### src/rtl/hex_display_scanner.sv
// Time-multiplexed hex scanner for common-anode seven-segment digits.
// Define HEX_SCAN_LZB_EN to enable leading-zero blanking.
module hex_display_scanner #(
    parameter int NUM_DIGITS   = 4,
    parameter int REFRESH_DIV  = 100000,
    parameter int BLANK_CYCLES = 1000
) (
    input  logic                    clk,
    input  logic                    rst,
    input  logic [4*NUM_DIGITS-1:0] value_in,
    input  logic                    load_valid,
    output logic                    load_ready,
    output logic [3:0]              digit_nibble,
    output logic [NUM_DIGITS-1:0]   anode_n,
    output logic                    frame_done
);

    localparam int PH_W  = $clog2(REFRESH_DIV);
    localparam int IDX_W = (NUM_DIGITS > 1) ? $clog2(NUM_DIGITS) : 1;

    localparam logic [PH_W-1:0]  PH_MAX   = PH_W'(REFRESH_DIV - 1);
    localparam logic [PH_W-1:0]  PH_BLANK = PH_W'(BLANK_CYCLES);
    localparam logic [IDX_W-1:0] IDX_MAX  = IDX_W'(NUM_DIGITS - 1);

    logic [PH_W-1:0]         ph_q, ph_d;
    logic [IDX_W-1:0]        idx_q, idx_d;
    logic [4*NUM_DIGITS-1:0] shadow_q, shadow_d;
    logic [NUM_DIGITS-1:0]   anode_n_q, anode_n_d;
    logic [3:0]              nibble_q, nibble_d;
    logic                    frame_done_q, frame_done_d;

    logic                    ph_wrap;
    logic                    boundary;
    logic [NUM_DIGITS-1:0]   lit;

    always_comb begin
        ph_wrap  = (ph_q == PH_MAX);
        boundary = ph_wrap && (idx_q == IDX_MAX);
        load_ready = boundary && !rst;

        ph_d = ph_wrap ? '0 : ph_q + 1'b1;

        idx_d = idx_q;
        if (ph_wrap) begin
            idx_d = (idx_q == IDX_MAX) ? '0 : idx_q + 1'b1;
        end

        shadow_d = shadow_q;
        if (boundary && load_valid) begin
            shadow_d = value_in;
        end

        frame_done_d = boundary;
    end

`ifdef HEX_SCAN_LZB_EN
    // A digit stays dark when it and every digit above it are zero.
    always_comb begin
        logic nz;
        nz  = 1'b0;
        lit = '0;
        for (int k = NUM_DIGITS - 1; k >= 0; k--) begin
            nz     = nz | (|shadow_d[4*k +: 4]);
            lit[k] = nz | (k == 0);
        end
    end
`else
    always_comb begin
        lit = '1;
    end
`endif

    // Outputs are computed from next-state so they line up with ph/idx.
    always_comb begin
        anode_n_d = '1;
        if (ph_d >= PH_BLANK) begin
            for (int k = 0; k < NUM_DIGITS; k++) begin
                if (idx_d == IDX_W'(k) && lit[k]) begin
                    anode_n_d[k] = 1'b0;
                end
            end
        end
        nibble_d = shadow_d[4*idx_d +: 4];
    end

    always_ff @(posedge clk) begin
        if (rst) begin
            ph_q         <= '0;
            idx_q        <= '0;
            shadow_q     <= '0;
            anode_n_q    <= '1;
            nibble_q     <= '0;
            frame_done_q <= 1'b0;
        end else begin
            ph_q         <= ph_d;
            idx_q        <= idx_d;
            shadow_q     <= shadow_d;
            anode_n_q    <= anode_n_d;
            nibble_q     <= nibble_d;
            frame_done_q <= frame_done_d;
        end
    end

    assign anode_n      = anode_n_q;
    assign digit_nibble = nibble_q;
    assign frame_done   = frame_done_q;

endmodule

### config.mk
export PLATFORM = ihp-sg13g2
export DESIGN_NAME = hex_display_scanner
export DESIGN_NICKNAME = d
export VERILOG_FILES = /design/src/rtl/hex_display_scanner.sv
export SDC_FILE = /design/constraint.sdc
export NUM_CORES = 1
export LEC_CHECK = 0
export ABC_CLOCK_PERIOD_IN_PS = 2300
export BUFFER_PORTS_ARGS = -buffer_cell sg13g2_buf_2
export CORE_UTILIZATION = 55
export CTS_CLUSTER_DIAMETER = 40
export DETAILED_ROUTE_END_ITERATION = 7
export PLACE_DENSITY = 0.77
export SYNTH_ARGS = -nofsm -noshare
export SYNTH_HDL_FRONTEND = slang
export SYNTH_SLANG_ARGS = --single-unit
### constraint.sdc
create_clock -name clk -period 2.3 [get_ports clk]
set_input_delay 0.575 -clock clk [delete_from_list [all_inputs] [get_ports clk]]
set_output_delay 0.575 -clock clk [all_outputs]
set_load 0.02 [all_outputs]
# Word-level counts from Yosys, hierarchy flattened
# Cells that the tools add are included.
totals:
  reg_bits: 44
  in_bits: 19
  output_inout_bits: 10
  elab_cells: 30
classes:
  n_addsub: 2
  n_lt_le_gt_ge: 1
  eq_ne: 5
  shift: 1
  n_mux: 8
  bitwise_logic: 1
  n_reduce_logical: 6
ops:
  columns: ["cell", "count"]
  rows:
  - ["$add 17x1->17 const B", 1]
  - ["$eq 17x17->1 const B", 1]
  - ["$ge 17x10->1 const B", 1]
  - ["$mux 17", 1]
  - ["$mux 16", 1]
  - ["$shiftx 16x5->4", 1]
  - ["$eq 2x2->1 const B", 3]
  - ["$mux 1", 4]
  - ["$mux 2", 2]
  - ["$logic_and 1x1->1", 3]
  - ["$add 2x1->2 const B", 1]
  - ["$eq 2x1->1 const B", 1]
  - ["$logic_not 2->1", 1]
  - ["$reduce_or 2->1", 1]
  - ["$logic_not 1->1", 1]
  - ["$not 1->1", 1]

# Logic depth before layout (Yosys ltp)
# Gate-level depths: netlist of run 1.
depth:
  ltp_word: 5
  depth_mapped: 10
  mapped_depth_nobuf: 6

# Worst setup path after synthesis of run 1
# No wires, ideal clock.
synth_path:
  kind: "register to output"
  from: "register ph_q[1]"
  to: "output load_ready"
  arrival_time_ns: 1.166
  required_ns: 1.725
  path_slack_ns: 0.559
  path_stages_with_launch: 9
  n_path_buf: 3
  cell_sequence: "dfrbpq_1 > and4_1 > buf_8 > and2_2 > buf_8 > and2_2 > buf_8 > nand2_1 > nor3_1"
synth_via:
  elab_chain_cells: 3
synth_rtl:
  columns: ["element", "line", "source"]
  rows:
  - ["from (decl)", "25", "logic [PH_W-1:0] ph_q, ph_d;"]
  - ["from (signal assigned)", "95", "ph_q <= ph_d;"]
  - ["$eq 17x17->1", "37", "ph_wrap = (ph_q == PH_MAX);"]
  - ["$logic_and 1x1->1", "38", "boundary = ph_wrap && (idx_q == IDX_MAX);"]
  - ["$logic_and 1x1->1", "39", "load_ready = boundary && !rst;"]
  - ["to (decl)", "12", "output logic load_ready,"]
# Every way passes these cells.

# Final worst setup path of run 1
layout_path:
  from: "register ph_q[15]"
  to: "output load_ready"
# Same word-level chain as after synthesis.

==> results of run 1 <==
-- worst paths after layout --
kind                                           from                       to  slack (ns)  cells past startpoint
worst max-delay path            ph_q[15]$_SDFF_PP0_               load_ready        0.27                      6
worst max register to register  ph_q[15]$_SDFF_PP0_  shadow_q[14]$_SDFF_PP0_        0.63                      7
worst min-delay path             ph_q[0]$_SDFF_PP0_       ph_q[0]$_SDFF_PP0_        0.32                      1
worst min register to register   ph_q[0]$_SDFF_PP0_       ph_q[0]$_SDFF_PP0_        0.32                      1
-- cell families after synthesis --
family | synth area share (%)
AND/OR/NAND/NOR | 20.9
flip-flops | 49.2
AO/OA/AOI/OAI | 6.87
multiplexers | 11.4
buffers and inverters | 6.17
XOR/XNOR | 5.30
other | 0.166
-- area by class of cell --
| type | instances | area, um^2 |
|---|---|---|
| clock buffers | 9 | 131 |
| tie cells | 44 | 319 |
| repair buffers | 41 | 348 |
| multi-input cells | 165 | 1950 |
| fillers | 405 | 2760 |
| inverters | 6 | 32.7 |
| flip-flops and latches | 44 | 2160 |
| clock inverters | 4 | 21.8 |
-- flip-flops by register name, summed over array words and instances, names as in the netlist --
signal and cells:
frame_done 1, idx_q 2, shadow_q 16, ph_q 17
digit_nibble 4, anode_n 4
-- per-layer routing --
metal / up-vias / track usage (%) / wire (um)
Metal5: - / 0 / 0
Metal4: 0 / 0 / 178
Metal3: 31 / 9.81 / 2940
Metal2: 745 / 16.0 / 3350
Metal1: 952 / - / -
-- metrics by stage --
stage | instance area (um^2) | setup WS [ns] | util (%) | std cells
6_report | 4960 | 0.268 | 64.2 | 313
5_1_grt | 4960 | 0.0923 | 64.2 | 313
4_1_cts | 4960 | 0.272 | 64.2 | 313
3_5_place_dp | 4810 | 0.539 | 62.3 | 300
3_3_place_gp | 4810 | 0.516 | 62.3 | 300
2_1_floorplan | 4700 | 0.559 | - | 274
-- power breakdown --
group / switching, W / internal, W / total, W
Sequential: 0.00000264 / 0.00103 / 0.00103
Clock: 0.000162 / 0.000149 / 0.000311
Combinational: 0.0000231 / 0.0000139 / 0.0000371
Total: 0.000187 / 0.00119 / 0.00138
-- cells in the final DEF (no fill, tap or decap), types with 4 or more instances in the layout --
master     n
tiehi     44
a21oi_1   12
buf_1     13
mux2_1    17
nor2_1    17
inv_1     10
nand2_1   31
mux4_1     5
xor2_1     6
dfrbpq_1  44
and4_1     4
and2_1     5
nand2_2   11
xnor2_1   10
buf_4      9
o21ai_1    4
buf_2     28
nand4_1   12
a21oi_2   10
nor3_1     7
-- worst max-delay path, cell delays in order, from the launching register on --
cell	delay, ns
dfrbpq_1	0.24
nand4_1	0.17
nor4_2	0.24
and2_2	0.23
nand2_1	0.12
nor3_1	0.11
buf_2	0.13
==> summary.md, run 1 <==
| Metric | Value |
|---|---|
| FP Rows | `23` |
| Final hold slack | `0.315 ns` |
| Sink Count | `44` |
| Yosys cell types | `30` |
| Rel. slew slack | `88.7%` |
| Clock Latency Late Sink | `0.23 ns` |
| Kind of critical path | `register to output pin` |
| Maxcap violations | `0` |
| Clock transition at path regs | `0.04 ns` |
| DRT iter0 DRCs | `87` |
| Critical Path AT | `1.46 ns` |
| Peak supply drop | `3.86 mV` |
| Total of warnings raised by yosys | `1` |
| DRC | `0` |
| Tot Pwr | `0.00138 W` |
| #FFs+latches synth | `44` |
| Number of global-route vias before repair | `1886` |
| Status | `finished, final reports clean` |
| Diode count | `0` |
| Syn_area_per_cell | `19.0 um^2` |
| DP HPWL | `between 5000 and 6000 um` |
| Hold Path Class | `register to register` |
| Die X | `124 um` |
| Htree depth | `3` |
| CP Capture Type | `output pin` |
| Die ar. | `15400 um^2` |
| GPL Wtd Cong | `0.474` |
| # setup viols final | `0` |
| Area of the mapped netlist | `4380 um^2` |
| Postcts setup bufs | `0` |
| Largest net degree at the start of global routing | `9` |
| # Taps | `0` |
| Core footprint | `7720 um^2` |
| Top FF cell, synth | `dfrbpq_1` |
| CTS Root Cell | `buf_4` |
| Synth area leader | `dfrbpq_1` |
| Setup TNS | `0 ns` |
| Critical Path Fanout Max | `8` |
| Clock Tree Buf Depth | `2` |
| Skew final | `~0.0041 ns` |
| Max-fanout violation count | `0` |
| Layout Area Growth over Synthesis | `13.1%` |
| DR vias | `1728` |
| Hold_buf cts | `0` |
| GRT overflow | `0` |
| Final ANT Viol Nets | `0` |
| Cell Pwr Density | `278 nW/um^2` |
| Initial antenna violation count | `0` |
| Mapped Cells | `231` |
| Post-synthesis sequential area ratio | `49.2%` |
| GRT Overall Usage | `6.27%` |
| First-pass GRT wire length | `10700 um` |
| Top-area cell type share of the netlist area | `49.2%` |
| CP Data Required Time | `1.73 ns` |
| CTS tree | `done` |
| Post-synth top cells | `44 x dfrbpq_1, 31 x nand2_1, 17 x mux2_1, 17 x nor2_1` |
| RSZ-0062 raised after global routing | `false` |
| TritonRoute pass-1 iters | `4` |
| Vias/cell | `~5.5` |
| Routed WL per cell | `20.6 um` |
| Fin. Hold Viols | `0` |
| Min Tclk post-route | `approximately 2.0 ns` |
| Share of layout cells above drive strength 1 | `19.8%` |
| # resized after CTS | `0` |
| Initial core utilization | `56.8%` |
| Routed WL | `6460 um` |
| Area contributors post-synth | `dfrbpq_1 49%, mux2_1 7.0%, nand2_1 5.1%` |
| Io pins | `29` |
| Final slew viol count | `0` |
| Leakage | `191 nW` |
| Tcrit/Tclk final | `88.4%` |
| CP Launch Type | `register` |
| Die H | `124 um` |
| Max Clk Rate | `492 MHz` |
| Nets | `between 300 and 400` |
| CTS Buf Count | `9` |
| Most frequent cell after synthesis | `dfrbpq_1` |
| IO Port Bufs | `28` |
| Worst-Margin Slew | `0.284 ns` |
(Power assumes the default switching activity.)
==> run 2: changes to the inputs <==
BUFFER_PORTS_ARGS = unset   (was -buffer_cell sg13g2_buf_2)
DONT_BUFFER_PORTS = 1   (was unset)
PLACE_DENSITY = 0.73   (was 0.77)
SKIP_CTS_REPAIR_TIMING = 1   (was unset)
==> run 2 against run 1 <==
  * Count of clock-buffer cells in the layout unchanged
  * Cell count decreased by 11%
  * Die area unchanged
  * Non-clock buffer count decreased by 33
  * Largest cell class unchanged
  * Sequential share of layout area increased by 2.7 points
  * Utilization decreased by 3.8 points
  * Clock skew increased by 0.0019 ns
  * Fmax decreased by 1.8%
==> summary.md, run 2 (same netlist as run 1, synthesis figures left out) <==
| Metric | Value |
|---|---|
| Slowest cell on crit path | `nor3_1` |
| DP HPWL | `4580 um (-10%)` |
| Hold Path Class | `register to register` |
| IO Port Bufs | `0 (-100%)` |
| Min Tclk post-route | `2.07 ns (+0.0369 ns)` |
| DR vias | `1616 (-6.5%)` |
| Share of layout cells above drive strength 1 | `12.1% (-7.7 points)` |
| Routed WL | `6050 um (-6.3%)` |
| Routed WL per cell | `21.6 um (+4.7%)` |
| Worst-Margin Slew | `0.379 ns (+0.0948 ns)` |
| CTS Root Cell | `buf_4` |
| WL Metal2 | `3050 um (-8.8%)` |
| Critical Path AT | `1.49 ns (+0.03 ns)` |
| Kind of critical path | `register to output pin` |
| CP Data Required Time | `1.73 ns (about the same)` |
| Max Clk Rate | `483 MHz (-1.8%)` |
| DRC | `0 (unchanged)` |
| RSZ-0062 raised after global routing | `false` |
| Largest net degree at the start of global routing | `39 (+30)` |
| Internal power | `0.00118 W (-0.75%)` |
| Die X | `124 um (unchanged)` |
| Nets | `297 (-10%)` |
| Comb power frac | `1.2% (-1.5 points)` |
| Max-fanout violation count | `0 (unchanged)` |
| Die ar. | `15400 um^2 (unchanged)` |
| Status | `finished, final reports clean` |
| Filler cell count in the final layout | `404 (-0.25%)` |
| TritonRoute pass-1 iters | `4 (unchanged)` |
| DRT iter0 DRCs | `119 (+37%)` |
| Final hold slack | `0.303 ns (-0.0121 ns)` |
| CP Capture Type | `output pin` |
| Initial core utilization | `56.8% (unchanged)` |
| Clock transition at path regs | `0.05 ns (about the same)` |
| Highest-count cells in the layout ignoring fill and taps | `44 x dfrbpq_1, 44 x tiehi, 31 x nand2_1, 17 x nor2_1, 17 x mux2_1` |
| Worst R2R Path Depth | `7 (unchanged)` |
| Critical Path Fanout Max | `8 (unchanged)` |
| Worst hold stages | `1 (unchanged)` |
| # Taps | `0 (unchanged)` |
| Worst Hold End | `ph_q[0]$_SDFF_PP0_` |
| Cell Pwr Density | `291 nW/um^2 (+4.7%)` |
| GRT overflow | `0 (unchanged)` |
| Clock Tree Buf Depth | `2 (unchanged)` |
| Clock power frac | `22.9% (+0.4 points)` |
| Clock Latency Late Sink | `0.23 ns (about the same)` |
| GPL Wtd Cong | `0.477 (+0.63%)` |
| Metal3 wire len | `2930 um (-0.44%)` |
| FP Rows | `23 (unchanged)` |
| Maxcap violations | `0 (unchanged)` |
| Tcrit/Tclk final | `90.0% (+1.6 points)` |
| First-pass GRT wire length | `9930 um (-7.6%)` |
| Fin. Hold Viols | `0 (unchanged)` |
| Initial antenna violation count | `0 (unchanged)` |
| Io pins | `29 (unchanged)` |
| Skew final | `0.00599 ns (+0.00191 ns)` |
| Final ANT Viol Nets | `0 (unchanged)` |
| Setup slack, reg-to-reg | `0.63 ns (about the same)` |
| Sw power | `0.000177 W (-5.7%)` |
| Htree depth | `3 (unchanged)` |
| Peak supply drop | `2.45 mV (-37%)` |
| Final slew viol count | `0 (unchanged)` |
| Sink Count | `44 (unchanged)` |
| # setup viols final | `0 (unchanged)` |
| Metal4 WL | `76 um (-57%)` |
| Sw Ratio | `13.0% (-0.59 points)` |
| Peak per-stage delay on the critical path | `0.30 ns (+0.06 ns)` |
| Sequential share of power | `75.8% (+1.0 points)` |
| Rel. slew slack | `84.9% (-3.8 points)` |
| GRT Overall Usage | `5.81% (-0.45 points)` |
| Layout Area Growth over Synthesis | `6.50%` |
| Core footprint | `7720 um^2 (unchanged)` |
| CP cell instances | `nand4_1 > nor4_2 > and2_2 > nand2_1 > nor3_1` |
| CTS Buf Count | `9 (unchanged)` |
| Number of global-route vias before repair | `1697 (-10%)` |
| Crit Reg-Reg Endpoint | `shadow_q[1]$_SDFF_PP0_` |
| Diode count | `0 (unchanged)` |
| Max reg flops | `17 (unchanged)` |
| Die H | `124 um (unchanged)` |
| CTS tree | `done` |
| Vias/cell | `5.77 (+4.5%)` |
| Largest regs | `ph_q (17), shadow_q (16)` |
| CP Launch Type | `register` |
| HP Start | `ph_q[0]$_SDFF_PP0_` |
| Largest register by flop count | `ph_q` |
| R2r startpoint | `ph_q[16]$_SDFF_PP0_` |
| Leakage | `207 nW (+8.0%)` |
| Setup TNS | `0 ns (unchanged)` |
[run 2: final cells by class]
cell class	count	area, um^2	share of cell area, %
clock buffer	9	131	2.80
clock inverter	4	21.8	0.466
inverter	6	32.7	0.700
multi-input combinational	165	1950	41.8
sequential	44	2160	46.2
tie	44	319	6.84
timing repair buffer	8	58.1	1.24
[run 2: layer usage]
metal	global-route usage (%)	part of all wire (%)
Metal2	13.4	50
Metal3	10.2	48
Metal4	0	1.3
Metal5	0	0
[run 2: power by group through the flow]
stage	clock (W)	combinational (W)	sequential (W)
2_1_floorplan	0	0.0000197	0.00104
3_3_place_gp	0	0.0000153	0.00104
3_5_place_dp	0	0.0000154	0.00104
4_1_cts	0.000325	0.0000155	0.00103
5_1_grt	0.000355	0.0000195	0.00103
6_report	0.000311	0.0000167	0.00103
[run 2: per-stage QoR]
stage	util (%)	cells	setup slack, ns	total power [W]	cell area, um^2
3_3_place_gp	58.5	267	0.482	0.00106	4520
4_1_cts	60.5	280	0.210	0.00137	4670
5_1_grt	60.5	280	0.0894	0.00140	4670
6_report	60.5	280	0.231	0.00136	4670
2_1_floorplan	-	274	0.559	0.00106	4700
3_5_place_dp	58.5	267	0.465	0.00106	4520
[run 2: critical path, delay by kind of cell (launching register included)]
family	cells	cell delay, ns
and+or+nand+nor	5	1.04
DFF	1	0.23
[run 2: worst max path at each step]
stage	from	endpoint	slack (ns)	cells past startpoint
3_5_place_dp	ph_q[15]$_SDFF_PP0_	load_ready	0.46	5
2_1_floorplan	ph_q[1]$_SDFF_PP0_	load_ready	0.56	8
5_1_grt	ph_q[16]$_SDFF_PP0_	load_ready	0.09	5
4_1_cts	ph_q[16]$_SDFF_PP0_	load_ready	0.21	5
6_report	ph_q[16]$_SDFF_PP0_	load_ready	0.23	5
3_3_place_gp	ph_q[15]$_SDFF_PP0_	load_ready	0.48	5
==> run 3: changes to the inputs <==
ABC_AREA = 1   (was unset)
PLACE_DENSITY = 0.74   (was 0.73)
==> run 3 against run 2 <==
  * Synthesized area fell by 12%
  * Routed wire length down 7.3%
  * Power down 0.25%
  * Global-route usage rose by 0.32 points
  * Clock skew fell by 0.0013 ns
  * Hold slack worse by 0.025 ns
  * Critical path type is now register to register
  * Critical path depth rose by 7
  * Largest cell class unchanged
==> summary.md, run 3 <==
| Metric | Value |
|---|---|
| DP HPWL | `4410 um (-3.7%)` |
| Clock Tree Buf Depth | `2 (unchanged)` |
| Cell Pwr Density | `315 nW/um^2 (+8.3%)` |
| Io pins | `29 (unchanged)` |
| RSZ-0062 raised after global routing | `false` |
| First-pass GRT wire length | `9540 um (-3.9%)` |
| Core footprint | `6590 um^2 (-15%)` |
| IO Port Bufs | `0 (unchanged)` |
| GPL Wtd Cong | `0.470 (-1.4%)` |
| Largest net degree at the start of global routing | `28 (-28%)` |
| Routed WL per cell | `19.3 um (-11%)` |
| # setup viols final | `0 (unchanged)` |
| Skew final | `0.00465 ns (-0.00134 ns)` |
| Diode count | `0 (unchanged)` |
| Tcrit/Tclk final | `86.1% (-3.9 points)` |
| CP Capture Type | `register` |
| Peak supply drop | `3.11 mV (+27%)` |
| Top FF cell, synth | `dfrbpq_1` |
| Total of warnings raised by yosys | `1 (unchanged)` |
| Rel. slew slack | `89.1% (+4.2 points)` |
| CP cell instances | `nand2_2 > nor3_2 > nand4_1 > nor3_2 > nand4_1 > nor3_2 > nand3_1 > nand2_1 > nor2_2 > nor2_2 > nand3_1 > nand2_1` |
| Post-synthesis sequential area ratio | `56.0% (+6.8 points)` |
| Critical Path Fanout Max | `6 (-2)` |
| GRT overflow | `0 (unchanged)` |
| GRT Overall Usage | `6.14% (+0.32 points)` |
| Initial antenna violation count | `0 (unchanged)` |
| Setup TNS | `0 ns (unchanged)` |
| Slowest cell on crit path | `nand4_1` |
| Status | `finished, final reports clean` |
| Highest-count cells in the layout ignoring fill and taps | `44 x dfrbpq_1, 44 x tiehi, 32 x inv_1, 32 x nor2_1, 26 x nand2_1` |
| Sink Count | `44 (unchanged)` |
| CP Data Required Time | `2.40 ns (+0.67 ns)` |
| Share of layout cells above drive strength 1 | `5.15% (-7.0 points)` |
| GR Util Metal3 | `10.2% (about the same)` |
| Leakage | `157 nW (-24%)` |
| Setup crit start | `ph_q[0]$_SDFF_PP0_` |
| Number of global-route vias before repair | `1671 (-1.5%)` |
| Hold Path Class | `register to register` |
| R2r startpoint | `ph_q[0]$_SDFF_PP0_` |
| DR vias | `1541 (-4.6%)` |
| CP Launch Type | `register` |
| Fin. Hold Viols | `0 (unchanged)` |
| CTS Buf Count | `9 (unchanged)` |
| Mapped Cells | `237 (+2.6%)` |
| FP Rows | `21 (-8.7%)` |
| CTS Root Cell | `buf_4` |
| Peak per-stage delay on the critical path | `0.25 ns (-0.05 ns)` |
| Metal2 GRT Util | `14.9% (+1.4 points)` |
| Tot Pwr | `0.00135 W (-0.25%)` |
| Area of the mapped netlist | `3850 um^2 (-12%)` |
| Layout Area Growth over Synthesis | `11.7%` |
| Top-area cell type share of the netlist area | `56.0% (+6.8 points)` |
| Die H | `119 um (-4.5%)` |
| Critical Path AT | `2.08 ns (+0.59 ns)` |
| Max reg flops | `17 (unchanged)` |
| Min Tclk post-route | `1.98 ns (-0.0899 ns)` |
| GR Metal4 Demand/Resource | `0.0678% (+0.068 points)` |
| Maxcap violations | `0 (unchanged)` |
| Die ar. | `14100 um^2 (-8.9%)` |
| GRT busiest layer | `Metal2` |
| Clock Latency Late Sink | `0.22 ns (about the same)` |
| HP Start | `ph_q[0]$_SDFF_PP0_` |
| Final slew viol count | `0 (unchanged)` |
| Worst-Margin Slew | `0.273 ns (-0.106 ns)` |
| Syn_area_per_cell | `16.2 um^2 (-14%)` |
| Htree depth | `3 (unchanged)` |
| Post-synth top cells | `44 x dfrbpq_1, 32 x nor2_1, 28 x inv_1, 26 x nand2_1` |
| Routed WL | `5610 um (-7.3%)` |
| # Taps | `0 (unchanged)` |
| Yosys cell types | `22 (-27%)` |
| #FFs+latches synth | `44 (unchanged)` |
| Final ANT Viol Nets | `0 (unchanged)` |
| Nets | `308 (+3.7%)` |
| Clock transition at path regs | `0.04 ns (about the same)` |
| Largest delay share family, worst path | `simple AND/OR/NAND/NOR gates` |
| Final core occ | `65.2% (+4.7 points)` |
| Most frequent cell after synthesis | `dfrbpq_1` |
| Filler cell count in the final layout | `341 (-16%)` |
| Max-fanout violation count | `0 (unchanged)` |
| Largest regs | `ph_q (17), shadow_q (16)` |
| Die X | `119 um (-4.5%)` |
| Largest register by flop count | `ph_q` |
| DRT iter0 DRCs | `51 (-57%)` |
| CP most frequent cell | `nor3_2` |
| Max Clk Rate | `505 MHz (+4.5%)` |
| Worst path bufs/invs | `0 (unchanged)` |
| Kind of critical path | `register to register` |
| Area contributors post-synth | `dfrbpq_1 56%, nor2_1 6.0%, nand2_1 4.9%` |
| DRC | `0 (unchanged)` |
| TritonRoute pass-1 iters | `4 (unchanged)` |
| CTS tree | `done` |
| Vias/cell | `5.30 (-8.2%)` |
| Synth area leader | `dfrbpq_1` |
| Initial core utilization | `58.4% (+1.6 points)` |
-- run 3: cell count changes in the layout (fill, tap and decap cells not counted), moves of 7 or more --
cell | before | now
a21oi_2 | 10 | 0
nand3_1 | 2 | 9
nor2b_1 | 0 | 7
inv_1 | 10 | 32
mux2_1 | 17 | 8
nand2_2 | 11 | 1
nor2_1 | 17 | 32
and2_1 | 5 | 16
-- run 3: area by class of cell --
type | instances | area (um^2) | share of cell area, %
inverters | 28 | 152 | 3.55
clock inverters | 4 | 21.8 | 0.507
repair buffers | 5 | 36.3 | 0.844
multi-input cells | 157 | 1480 | 34.5
clock buffers | 9 | 131 | 3.04
flip-flops and latches | 44 | 2160 | 50.1
tie cells | 44 | 319 | 7.43
-- run 3: cells by family after synthesis --
logic type / count (synthesis) / synth area share (%)
compound gates: 25 / 6.12
xor+xnor: 6 / 2.26
buf+inv: 35 / 5.28
simple gates: 118 / 26.4
other cells: 1 / 0.189
flops: 44 / 56.0
mux: 8 / 3.77
-- run 3: path summary, 6_finish.rpt --
kind,slack [ns],cells after the start,to
max reg2reg,0.32,12,anode_n[3]$_SDFF_PP1_
min reg2reg,0.28,1,ph_q[0]$_SDFF_PP0_
min,0.28,1,ph_q[0]$_SDFF_PP0_
max,0.32,12,anode_n[3]$_SDFF_PP1_
-- run 3: layer usage --
metal / routed length [um] / share of wire (%) / up-vias
Metal5: 0 / 0 / -
Metal4: 65 / 1.2 / 0
Metal3: 2660 / 47 / 19
Metal2: 2880 / 51 / 652
Metal1: - / - / 870
-- run 3: report_power, final --
group | switching, W | internal (W)
clock | 0.000161 | 0.000149
sequential | 0.00000139 | 0.00103
combinational | 0.0000136 | 0.00000370
total | 0.000176 | 0.00118
-- run 3: stage by stage --
stage | std cells | hold slack, ns | worst slack, ns | instance area [um^2]
5_1_grt | 291 | 0.302 | 0.0851 | 4300
3_5_place_dp | 278 | 0.268 | 0.342 | 4150
6_report | 291 | 0.278 | 0.321 | 4300
4_1_cts | 291 | 0.283 | 0.316 | 4300
3_3_place_gp | 278 | 0.266 | 0.438 | 4150
2_1_floorplan | 280 | 0.258 | 0.620 | 4160
